===== src/rtl/commfifo_pkg.sv =====
// Shared types and header layout for the comm FIFO transmit arbiter.
// Frame header: tag [7:4], continuation flag [3], channel id [2:0].
package commfifo_pkg;

  localparam int unsigned ID_W         = 3;
  localparam logic [3:0]  HDR_TAG      = 4'hC;
  localparam int unsigned HDR_TAG_LSB  = 4;
  localparam int unsigned HDR_CONT_BIT = 3;
  localparam int unsigned HDR_ID_LSB   = 0;

  localparam logic [1:0] ST_IDLE = 2'd0;
  localparam logic [1:0] ST_HDR  = 2'd1;
  localparam logic [1:0] ST_DATA = 2'd2;
  localparam logic [1:0] ST_CSUM = 2'd3;

  typedef enum logic [1:0] {
    IDLE = ST_IDLE,
    HDR  = ST_HDR,
    DATA = ST_DATA,
    CSUM = ST_CSUM
  } state_e;

  function automatic logic [7:0] hdr_byte(input logic cont, input logic [ID_W-1:0] id);
    logic [7:0] h;
    h = '0;
    h[HDR_TAG_LSB +: 4]    = HDR_TAG;
    h[HDR_CONT_BIT]        = cont;
    h[HDR_ID_LSB +: ID_W]  = id;
    return h;
  endfunction

endpackage


===== src/rtl/commfifo_rr_pick.sv =====
// Combinational round-robin picker: first requester searching upward from last+1 (mod NCH).
module commfifo_rr_pick
  import commfifo_pkg::*;
#(
  parameter int unsigned NCH = 4
) (
  input  logic [NCH-1:0]  req,
  input  logic [ID_W-1:0] last,
  output logic [ID_W-1:0] grant,
  output logic            any
);

  always_comb begin
    grant = '0;
    any   = 1'b0;
    // Offset i walks the ring starting just after the last grant; first hit wins.
    for (int unsigned i = 1; i <= NCH; i++) begin
      for (int unsigned k = 0; k < NCH; k++) begin
        if (!any && req[k] && (k == (32'(last) + i) % NCH)) begin
          any   = 1'b1;
          grant = k[ID_W-1:0];
        end
      end
    end
  end

endmodule


===== src/rtl/commfifo_tx_arbiter.sv =====
// Round-robin, burst-framed arbiter sharing one host FIFO write port among NCH byte sources.
// Optional per-frame XOR checksum byte when COMMFIFO_TX_ARBITER_CSUM_EN is defined.
module commfifo_tx_arbiter
  import commfifo_pkg::*;
#(
  parameter int unsigned NCH      = 4,
  parameter int unsigned MAXBURST = 16,
  parameter int unsigned BW       = 8
) (
  input  logic              i_clk,
  input  logic              i_reset,
  input  logic [NCH-1:0]    i_req,
  input  logic [NCH*BW-1:0] i_data,
  input  logic [NCH-1:0]    i_last,
  output logic [NCH-1:0]    o_ack,
  output logic              o_wr,
  output logic [BW-1:0]     o_data,
  input  logic              i_full_n,
  output logic              o_busy,
  output logic [ID_W-1:0]   o_grant
);

  state_e          state;
  logic [ID_W-1:0] gnt;
  logic [ID_W-1:0] rr;
  logic [NCH-1:0]  cont;
  logic [7:0]      count;
`ifdef COMMFIFO_TX_ARBITER_CSUM_EN
  logic [BW-1:0]   csum;
`endif

  logic [ID_W-1:0] pick;
  logic            pick_any;
  logic [NCH-1:0]  gnt_oh;
  logic            req_g;
  logic            last_g;
  logic            cont_g;
  logic [BW-1:0]   data_g;
  logic            data_wr;
  logic            frame_end;

  commfifo_rr_pick #(.NCH(NCH)) u_pick (
    .req   (i_req),
    .last  (rr),
    .grant (pick),
    .any   (pick_any)
  );

  always_comb begin
    data_g = '0;
    for (int unsigned k = 0; k < NCH; k++) begin
      gnt_oh[k] = (gnt == k[ID_W-1:0]);
      if (gnt_oh[k]) data_g = i_data[k*BW +: BW];
    end
  end

  assign req_g     = |(i_req & gnt_oh);
  assign last_g    = |(i_last & gnt_oh);
  assign cont_g    = |(cont & gnt_oh);
  assign data_wr   = (state == DATA) && req_g && i_full_n;
  assign frame_end = last_g || (count == 8'(MAXBURST - 1));
  assign o_busy    = (state != IDLE);
  assign o_grant   = gnt;
  assign o_ack     = data_wr ? gnt_oh : '0;

  always_comb begin
    o_wr   = 1'b0;
    o_data = '0;
    case (state)
      HDR: if (i_full_n) begin
        o_wr   = 1'b1;
        o_data = hdr_byte(cont_g, gnt);
      end
      DATA: if (data_wr) begin
        o_wr   = 1'b1;
        o_data = data_g;
      end
`ifdef COMMFIFO_TX_ARBITER_CSUM_EN
      CSUM: if (i_full_n) begin
        o_wr   = 1'b1;
        o_data = csum;
      end
`endif
      default: ;
    endcase
  end

  always_ff @(posedge i_clk) begin
    if (i_reset) begin
      state <= IDLE;
      gnt   <= '0;
      rr    <= ID_W'(NCH - 1);
      cont  <= '0;
      count <= '0;
`ifdef COMMFIFO_TX_ARBITER_CSUM_EN
      csum  <= '0;
`endif
    end else begin
      case (state)
        IDLE: if (pick_any) begin
          gnt   <= pick;
          count <= '0;
`ifdef COMMFIFO_TX_ARBITER_CSUM_EN
          csum  <= '0;
`endif
          state <= HDR;
        end
        HDR: if (i_full_n) state <= DATA;
        DATA: if (data_wr) begin
          count <= count + 8'd1;
`ifdef COMMFIFO_TX_ARBITER_CSUM_EN
          csum  <= csum ^ data_g;
`endif
          if (frame_end) begin
            // A frame cut by the burst limit (no last) marks the channel as continuing.
            cont  <= (cont & ~gnt_oh) | (last_g ? '0 : gnt_oh);
            rr    <= gnt;
`ifdef COMMFIFO_TX_ARBITER_CSUM_EN
            state <= CSUM;
`else
            state <= IDLE;
`endif
          end
        end
`ifdef COMMFIFO_TX_ARBITER_CSUM_EN
        CSUM: if (i_full_n) state <= IDLE;
`endif
        default: state <= IDLE;
      endcase
    end
  end

endmodule


===== config.mk =====
export PLATFORM = asap7
export DESIGN_NAME = commfifo_tx_arbiter
export DESIGN_NICKNAME = d
export VERILOG_FILES = /design/src/rtl/commfifo_pkg.sv /design/src/rtl/commfifo_rr_pick.sv /design/src/rtl/commfifo_tx_arbiter.sv
export SDC_FILE = /design/constraint.sdc
export NUM_CORES = 1
export LEC_CHECK = 0
export CORE_UTILIZATION = 60
export CORNER = TC
export DETAILED_ROUTE_END_ITERATION = 10
export DONT_BUFFER_PORTS = 1
export PLACE_DENSITY = 0.78
export SETUP_SLACK_MARGIN = 15.0
export SYNTH_ARGS = -nofsm -noshare
export SYNTH_HDL_FRONTEND = slang
export SYNTH_SLANG_ARGS = --single-unit
export TNS_END_PERCENT = 20

===== constraint.sdc =====
# times in ps, capacitances in fF
create_clock -name i_clk -period 425 [get_ports i_clk]
set_input_delay 42.5 -clock i_clk [delete_from_list [all_inputs] [get_ports i_clk]]
set_output_delay 42.5 -clock i_clk [all_outputs]
set_load 2 [all_outputs]

== Yosys cells after proc, flatten, opt, wreduce, memory -nomap -nowiden ==
Index checks and enable logic that the tools add are counted.
Word-level totals
  register bits: 18
  bits of input ports: 43
  output and inout port bits: 17
Cells by class
  $add $sub $neg: 5
  eq/ne operators: 22
  multiplexer cells: 51
  bitwise logic cells: 6
  reductions and logical operators: 64
Operators by type and width (count)
  $logic_not A32 Y1: 4
  $mux W8: 8
  $mux W2: 18
  $logic_and A1 B1 Y1: 33
  $pmux W8 S2: 2
  $mux W1: 19
  $and A4 B4 Y4: 4
  $eq A2 B2 Y1 const A: 8
  $logic_not A1 Y1: 15
  $reduce_or A4 Y1: 3
  $add A8 B1 Y8 const B: 1
  $eq A1 B2 Y1 const A: 4
  $eq A8 B4 Y1 const B: 1
  $mux W4: 2
  $ne A2 B2 Y1 const B: 4
  $eq A2 B2 Y1 const B: 3
  $pmux W2 S3: 1
  $reduce_and A3 Y1: 2
  $add A2 B1 Y2 const B: 2
  $add A2 B2 Y2 const B: 2
  $eq A2 B1 Y1 const B: 2
  $not A4 Y4: 1
  $or A4 B4 Y4: 1
  $reduce_and A4 Y1: 1
  other kinds (6): 7

== Logic depth before layout (Yosys ltp) ==
Gate-level depths: netlist of the first run.
  depth after elaboration: 66
  gate-level depth with buffers: 8

== Hierarchy ==
A second synthesis of the first run with hierarchy kept.
Unflattened totals
  cells, all modules: 209
  area, all modules: 25.180 µm²
Modules (own cells, without submodules)
  commfifo_tx_arbiter: instances 1, cells each 191, area an instance 23.722 µm², sequential area each 5.832 µm²
  commfifo_rr_pick: instances 1, cells each 18, area an instance 1.458 µm², sequential area each 0.000 µm²

== Worst setup path before layout of the first run ==
OpenSTA, ideal clock, no wires.
  path kind: flip-flop to output port
  start: reg gnt[0], in the netlist o_grant[0]
  end: out o_data[2]
  arrival time: 248.0 ps
  setup slack: 134.5 ps
  stages on the path, launching flop included: 8
  buffers on the path: 2
  cells stage by stage: DFFHQNx1 BUFx6f AND2x2 AO21x1 AO22x2 AND2x4 BUFx12f OA211x2
On the way
  longest elaborated chain between the ends: 7
Ends and longest elaborated chain
  from (decl): RTL line commfifo_tx_arbiter.sv:24  | logic [ID_W-1:0] gnt;
  from (signal assigned): RTL line commfifo_tx_arbiter.sv:101  | gnt <= pick;
  $logic_not A3 Y1, or another cell as far along: RTL line commfifo_tx_arbiter.sv:52  | gnt_oh[k] = (gnt == k[ID_W-1:0]);
  $mux W8 / $and A4 B4 Y4 (equally long branches): RTL line commfifo_tx_arbiter.sv:53, commfifo_tx_arbiter.sv:57
  $mux W8 / $reduce_or A4 Y1 (equally long branches): RTL line commfifo_tx_arbiter.sv:53, commfifo_tx_arbiter.sv:57
  $mux W8 / $logic_and A1 B1 Y1 (equally long branches) (2 in series): RTL line commfifo_tx_arbiter.sv:53, commfifo_tx_arbiter.sv:60
  $mux W8 (*): RTL line commfifo_tx_arbiter.sv:74  | DATA: if (data_wr) begin
  $pmux W8 S2 (*): RTL line commfifo_tx_arbiter.sv:69  | case (state)
  to (decl): RTL line commfifo_tx_arbiter.sv:17  | output logic [BW-1:0] o_data,
Mark *: on every way between the ends. The rest lies on a longest branch, timed or not.

== Final worst setup path of the first run ==
Ends and elaborated chain as after synthesis.

==> results of run 1 <==
-- critical path, cell delays in order, from the launching register on --
cell,delay (ps)
DFFHQNx2,86
INVx2,48
AO21x1,35
AO22x2,34
AND2x4,33
OA211x2,48
-- path summary, 6_finish.rpt --
path | to | slack, ps | cells past startpoint
max | o_data[2] | 48 | 5
min | count[2] | 12 | 2
max reg2reg | cont[3] | 93 | 6
min reg2reg | cont[1] | 60 | 1
-- cells in the mapped netlist --
master and n:
BUFx12f 1, AO221x1 1, AND2x4 2, AOI21x1 7, INVx1 27, AND2x2 24, OR2x2 9, BUFx2 14
AND3x1 10, AND5x1 1, AOI221x1 2, AO32x1 3, NAND2x1 11, AO211x2 1, TIELOx1 1, OAI21x1 2
NOR2x1 3, AND4x2 1, OA211x2 15, DFFHQNx1 18, OR4x1 3, BUFx6f 1, BUFx3 2, OR3x1 3
AO21x1 33, INVx2 1, NAND3x1 2, AND4x1 5, OA21x2 9, AO22x2 1
-- kinds of logic after synthesis --
logic type | count (synthesis) | synth area share (%)
other | 1 | 0.1907
flip-flops | 18 | 22.89
AND/OR/NAND/NOR | 74 | 30.13
AO/OA/AOI/OAI | 74 | 34.39
buffers and inverters | 46 | 12.40
-- power by group --
group	switching [uW]	leakage, uW	internal, uW	total [uW]
combinational	21.6	0.0157	21.4	43.0
clock	16.3	0.000341	11.6	27.9
sequential	2.71	0.00401	51.7	54.4
-- through the flow --
step | hold WS (ps) | area, sq um | total power [uW] | util (%)
final | 11.88 | 23.21 | 125.3 | 63.48
after global routing | 10.91 | 23.21 | 128.9 | 63.48
after CTS | 12.59 | 23.20 | 125.3 | 63.44
after detailed placement | 38.56 | 22.79 | 98.91 | 62.32
after global placement | 38.33 | 22.79 | 97.99 | 62.32
after floorplan | 56.16 | 22.93 | 99.56 | -
-- what timing repair did --
action | 4_1_cts | 5_1_grt
hold endpoints to repair | 6 | 0
hold buffers | 1 | 0
endpoints found under the setup margin | 0 | 3
setup buffers | 0 | 0
gates resized for setup | 0 | 1
-- final cells by class --
cell class	count	area (sq um)
Timing Repair Buffer	3	0.2479
Fill cell	206	13.36
Multi-Input combinational cell	148	14.80
Sequential cell	18	5.263
Tie cell	1	0.04374
Inverter	28	1.239
Tap cell	44	1.283
Clock buffer	4	0.3353
-- per-layer routing --
layer / wire (um) / global-route usage (%) / vias to the layer above
M7: 0 / 0 / -
M6: 0 / 0 / 0
M5: 50 / 3.964 / 0
M4: 65 / 3.963 / 47
M3: 209 / 15.92 / 164
M2: 163 / 20.03 / 892
M1: - / - / 707
-- registers in the layout, indices dropped and copies added (netlist names) --
name and flops:
state 2, cont 4, count 8, o_grant 2, rr 2
==> out/metrics.cfg, run 1 <==
[status]
status = complete, no violations

[die]
coreArea_sq_um = 36.57
dieArea_sq_um = 66.95
rows = 22
num_io_pins = 60
die_width_um = 8.182
die_h_um = 8.182
initial_core_util_pct = 62.72

[clocking]
cts_tree = built
clk_latency_ps = 46
cts_num_sinks = 18
cts_max_path_buffers = 2
cts_made_buffers = 3
clock-root-buffer = BUFx2
clk_pin_slew_ps = 33
h-tree-depth = 1

[final_layout]
layout_commonest_cell = AO21x1
finalNetCount = 246
area_growth_pct = 1.210
layout-drive-gt1-share_pct = 35.15
stdcell_count = 246
final_cell_mix = AO21x1 (33), INVx1 (27), AND2x2 (24)
antenna_cells = 0

[placement]
port_buffers = 0
place_ws_ps = 80.47
placed_cells = 241
place_hpwl_um = 395.1
gp_congestion = 0.5048

[hold_path]
hp-class = in2reg
min_from = i_reset

[timing]
setup_slack_ps = 48.03
drv_slew = 0
skew_ps = 3.842
maxSlewHeadroom_pct = 72.50
setup-violations-final = 0
worst_pin_slew_ps = 88.01
fin_crit_sh_pct = 88.70
rsz0062_at_grt = no
fin_setup_tns_ps = 0
max_freq_mhz = 2653
hold_viol = 0
period_needed_ps = 377.0

[setup_path]
start_kind = register
crit_start = o_grant[0]
worstPathArrival_ps = 334
critPathMaxFanout = 22
crit_path_end_kind = output port
worst-setup-path-type = reg2out
cp.required_ps = 383
reg2reg_from = o_grant[0]

[power]
powerDensity_mw_per_mm2 = 5397
p_leak_uw = 0.02009
peakVddDrop_mv = 1.487

[synth]
synth_fp_nets = 256
synth_top_area_share_pct = 22.89
synth_top_area_cell = DFFHQNx1
ys_seq_area_share_pct = 22.89
synth-seq-cells = 18
syn_inst = 213
ys_types = 30
synth_warnings = 1
netlist_area_sq_um = 22.93
ys_top_cells_by_area = DFFHQNx1 (23%), AO21x1 (13%), AND2x2 (9.2%)
syn_area_per_cell_sq_um = 0.1077

[global_routing]
grt_pass1_vias = 1695
grt.overflow.total = 0
grt_max_degree = 23
grt_first_pass_wirelength_um = 771
groute.usage.overall_pct = 8.896

[drt]
avgViaCountPerCell = 7.358
drtIter0Drc = 59
wl_um = 489
drt_first_pass_iters = 3
avgRoutedWirePerCell_um = 1.988
vias = 1810
antenna_left = 0
route.detailed.drc = 0

[job]
max_cap_violations = 0

Note: power is estimated with default switching activity, not from simulation.
==> run 2: changes to the inputs <==
Settings changed: CORE_UTILIZATION 60 to 64, PLACE_DENSITY 0.78 to 0.82.
==> run 2 against run 1 <==
Compared with the run above:
- wire length rose by 0.82%
- sequential power fell by 1%
- core utilization rose by 5.2 points
- clock power rose by 2%
- critical path type unchanged
- critical endpoint is now o_data[5]
==> out/metrics.cfg, run 2 (synthesis gave the netlist of run 1 again) <==
[status]
status = complete, no violations

[drt]
route.m4.wl_um = 69
drt_first_pass_iters = 2
antenna_left = 0
avgRoutedWirePerCell_um = 2.020
m2Wirelength_um = 170
avgViaCountPerCell = 7.623
route.detailed.drc = 0
wl_um = 493
vias = 1860
wl_m3_um = 213
drtIter0Drc = 37

[die]
die_h_um = 7.986
rows = 21
initial_core_util_pct = 68.09
coreArea_sq_um = 33.68
dieArea_sq_um = 63.78
num_io_pins = 60
die_width_um = 7.986

[clocking]
cts_made_buffers = 3
clk_pin_slew_ps = 34
cts_max_path_buffers = 2
h-tree-depth = 1
cts_num_sinks = 18
cts_tree = built
clk_latency_ps = 47
clock-root-buffer = BUFx2

[global_routing]
grt_first_pass_wirelength_um = 789
grt_pass1_vias = 1758
groute.usage.overall_pct = 9.317
grt.overflow.total = 0
grt_max_degree = 26

[final_layout]
antenna_cells = 0
final_cell_mix = AO21x1 (33), INVx1 (27), AND2x2 (24)
area_growth_pct = 0.8917
top_register = count
top_regs = count (8), cont (4)
layout_commonest_cell = AO21x1
finalNetCount = 246
layout-drive-gt1-share_pct = 34.65
largest_register_ffs = 8

[hold_path]
hp-class = in2reg

[timing]
drv_slew = 0
setup-violations-final = 0
setup_slack_ps = 53.39
rsz0062_at_grt = no
hold_viol = 0
period_needed_ps = 371.6
maxSlewHeadroom_pct = 71.23
max_freq_mhz = 2691
fin_crit_sh_pct = 87.44
worst_pin_slew_ps = 92.06
skew_ps = 3.649
fin_setup_tns_ps = 0

[setup_path]
critPathMaxFanout = 22
crit_path_end_kind = output port
cp.required_ps = 383
worst-setup-path-type = reg2out
start_kind = register
worstPathArrival_ps = 329

[power]
powerDensity_mw_per_mm2 = 5447
finalPower_uw = 126.0
p_leak_uw = 0.02004
peakVddDrop_mv = 1.545

[job]
max_cap_violations = 0

[placement]
place_ws_ps = 105.4
port_buffers = 0
gp_congestion = 0.5119
place_hpwl_um = 387.9

[run 2: changes by cell type in the layout (fill, tap and decap cells not counted)]
cell / delta
DFFHQNx1: +1
DFFHQNx2: -1
[run 2: final timing paths]
check,startpoint,to,slack (ps),depth (start not counted)
worst max-delay path,o_grant[0],o_data[5],53,5
worst min-delay path,i_reset,count[2],11,2
worst max register to register,o_grant[0],cont[3],103,7
worst min register to register,cont[1],cont[1],60,1
[run 2: power breakdown]
part	internal, uW	switching, uW
sequential	51.6	2.12
combinational	21.4	22.5
clock	11.6	16.9
[run 2: worst max-delay path: stages, from the launching register on]
cell,delay [ps]
DFFHQNx1,79
INVx2,48
AO21x1,35
AO22x2,35
AND2x4,34
OA211x2,48
[run 2: timing repair]
| action | CTS | global route |
|---|---|---|
| hold endpoints to repair | 6 | 0 |
| setup buffers | 0 | 0 |
| hold buffers | 1 | 0 |
| gates resized for setup | 0 | 0 |
[run 2: layout make-up]
| cell class | instances | area [sq um] |
|---|---|---|
| multi-input combinational | 148 | 14.80 |
| timing repair buffer | 3 | 0.2479 |
| fill | 187 | 10.54 |
| tap | 42 | 1.225 |
| tie | 1 | 0.04374 |
| sequential | 18 | 5.249 |
| inverter | 28 | 1.239 |
| clock buffer | 4 | 0.3353 |
[run 2: per-layer routing]
| layer | part of all wire [%] | up-vias | track usage [%] |
|---|---|---|---|
| M1 | - | 707 | - |
| M2 | 34 | 954 | 20.11 |
| M3 | 43 | 162 | 17.45 |
| M4 | 14 | 37 | 3.992 |
| M5 | 8.1 | 0 | 4.250 |
| M6 | 0 | 0 | 0 |
| M7 | 0 | - | 0 |
[run 2: metrics by stage]
step	cell area, sq um	instances	hold WS, ps	utilization, %
after global placement	22.73	239	37.86	67.49
after detailed placement	22.73	239	37.96	67.49
final	23.14	244	11.39	68.70
after floorplan	22.93	213	56.16	-
after CTS	23.14	244	11.63	68.70
after global routing	23.14	244	10.91	68.70
==> run 3: changes to the inputs <==
Settings changed: ABC_AREA from default to 1, CAP_MARGIN from default to 25.
==> run 3 against run 2 <==
Compared with the run above:
- die area up 15%
- maximum frequency down 3.7%
- combinational power up 4%
- hold slack worse by 8.2 ps
- final cell count up 16%
- wire length up 6.5%
- non-clock buffer count up 4
- sequential cell count unchanged
- sequential power up 4%
- core utilization down 0.93 points
- via count up 10%
==> out/metrics.cfg, run 3 <==
[status]
status = complete, no violations

[setup_path]
reg2reg_from = rr[0]
path_buf_inv = 1
crit_family = compound AO/OA/AOI/OAI gates
critPathSlowestCell = DFFHQNx1
path_cells = AND2x2 -> AO22x2 -> OAI21x1 -> INVx5 -> OA211x2
cp.required_ps = 383
worst-setup-path-type = reg2out
worstPathArrival_ps = 343
start_kind = register
critPathMaxStageDelay_ps = 99
critPathMaxFanout = 17
crit_path_end_kind = output port
crit_start = o_grant[0]

[clocking]
clock-root-buffer = BUFx2
cts_num_sinks = 18
clk_pin_slew_ps = 31
cts_tree = built
h-tree-depth = 1
cts_resized = 0
cts_max_path_buffers = 2
cts_made_buffers = 3
clk_latency_ps = 45

[synth]
ys_types = 36
ys_seq_area_share_pct = 18.97
netlist_area_sq_um = 27.67
synth_fp_nets = 281
synth_top_area_share_pct = 18.97
yosys.cell_count.top_type = INVx1
synth_top_area_cell = DFFHQNx1
synthArstFlopShare_pct = 0
ys_top_cells_by_count = INVx1 (32), NOR2x1 (25), NAND2x1 (19)
ys_top_cells_by_area = DFFHQNx1 (19%), NAND3x1 (9.3%), NOR2x1 (7.9%)
synthFlopType = DFFHQNx1
synth_warnings = 1
syn_inst = 238
synth-seq-cells = 18
syn_area_per_cell_sq_um = 0.1163

[drt]
avgViaCountPerCell = 7.222
avgRoutedWirePerCell_um = 1.849
drtIter0Drc = 48
wl_um = 525
drt_first_pass_iters = 2
route.detailed.drc = 0
vias = 2051
antenna_left = 0

[job]
max_cap_violations = 0

[timing]
fin_crit_sh_pct = 90.78
period_needed_ps = 385.8
worst_pin_slew_ps = 140.5
maxSlewHeadroom_pct = 56.10
rsz0062_at_grt = no
hold_viol = 0
skew_ps = 3.041
drv_slew = 0
max_freq_mhz = 2592
fin_setup_tns_ps = 0
setup-violations-final = 0

[placement]
port_buffers = 0
place_hpwl_um = 429.3
gp_congestion = 0.5665
placed_cells = 279

[final_layout]
layout-drive-gt1-share_pct = 19.49
nFillCells = 236
top_regs = count (8), cont (4)
largest_register_ffs = 8
antenna_cells = 0
layout_commonest_cell = INVx1
area_growth_pct = 3.687
stdcell_count = 284
finalNetCount = 281
top_register = count
final_cell_mix = INVx1 (32), NOR2x1 (25), NAND2x1 (19)

[die]
coreArea_sq_um = 42.34
rows = 24
die_h_um = 8.575
num_io_pins = 60
dieArea_sq_um = 73.53
initial_core_util_pct = 65.36
die_width_um = 8.575

[power]
finalPower_uw = 124.1
p_leak_uw = 0.02399
powerDensity_mw_per_mm2 = 4325
peakVddDrop_mv = 1.116

[hold_path]
min_from = i_full_n
hp-class = in2reg

[global_routing]
grt_first_pass_wirelength_um = 852
grt_pass1_vias = 1984
groute.usage.overall_pct = 8.870
grt_max_degree = 18
grt.overflow.total = 0

## run 3: worst register-to-register path, stage delays in order, from the launching register on
cell and delay, ps:
DFFHQNx1 99, INVx3 23, NAND2x2 26, OAI21x1 25
NOR3x1 21, NAND3x1 17, OAI21x1 69, NOR2x1 35
NOR2x1 15
## run 3: metrics by stage
step | util, % | hold WS, ps | setup WS [ps] | area (sq um)
floorplan | - | 55.70 | 120.5 | 27.67
global placement | 66.91 | 39.07 | 88.98 | 28.33
detailed placement | 66.91 | 39.60 | 83.11 | 28.33
CTS | 67.77 | 2.794 | 40.26 | 28.69
global route | 67.77 | 1.213 | 27.56 | 28.69
finish | 67.77 | 3.152 | 39.19 | 28.69
## run 3: final timing paths
kind	end	slack, ps	cells past startpoint
setup / recovery	o_data[2]	39	5
hold reg to reg	cont[2]	65	3
setup reg to reg	o_grant[1]	87	8
hold / removal	state[0]	3	2
## run 3: what timing repair did
item                                   4_1_cts  5_1_grt
hold buffers                                 2        0
endpoints found under the hold margin       14        0
setup endpoints to repair                    0        0
setup buffers                                0        0
## run 3: final cells by class
type                            count  area, sq um  share of cell area, %
Timing Repair Buffer                7       0.5832                  2.033
Multi-Input combinational cell    170        19.30                  67.28
Tie cell                            1      0.04374                 0.1524
Clock buffer                        3       0.2187                 0.7622
Inverter                           37        1.895                  6.606
Tap cell                           48        1.400                  4.878
Sequential cell                    18        5.249                  18.29
## run 3: kinds of logic after synthesis
kind of cell / after synthesis / synth area share [%]
flip-flops: 18 / 18.97
buffers and inverters: 49 / 11.12
other: 1 / 0.1581
AO/OA/AOI/OAI: 78 / 33.19
AND/OR/NAND/NOR: 92 / 36.56
## run 3: metal layers
metal	global-route usage, %	vias up	wire length, um
M7	0	-	0
M6	0	0	0
M5	5.575	2	49
M4	2.194	60	48
M3	17.05	137	245
M2	18.48	1049	180
M1	-	803	-
## run 3: where the power goes
part           switching [uW]  internal (uW)
Sequential               3.79           51.8
Combinational            28.9           16.6
Clock                    15.6           7.39
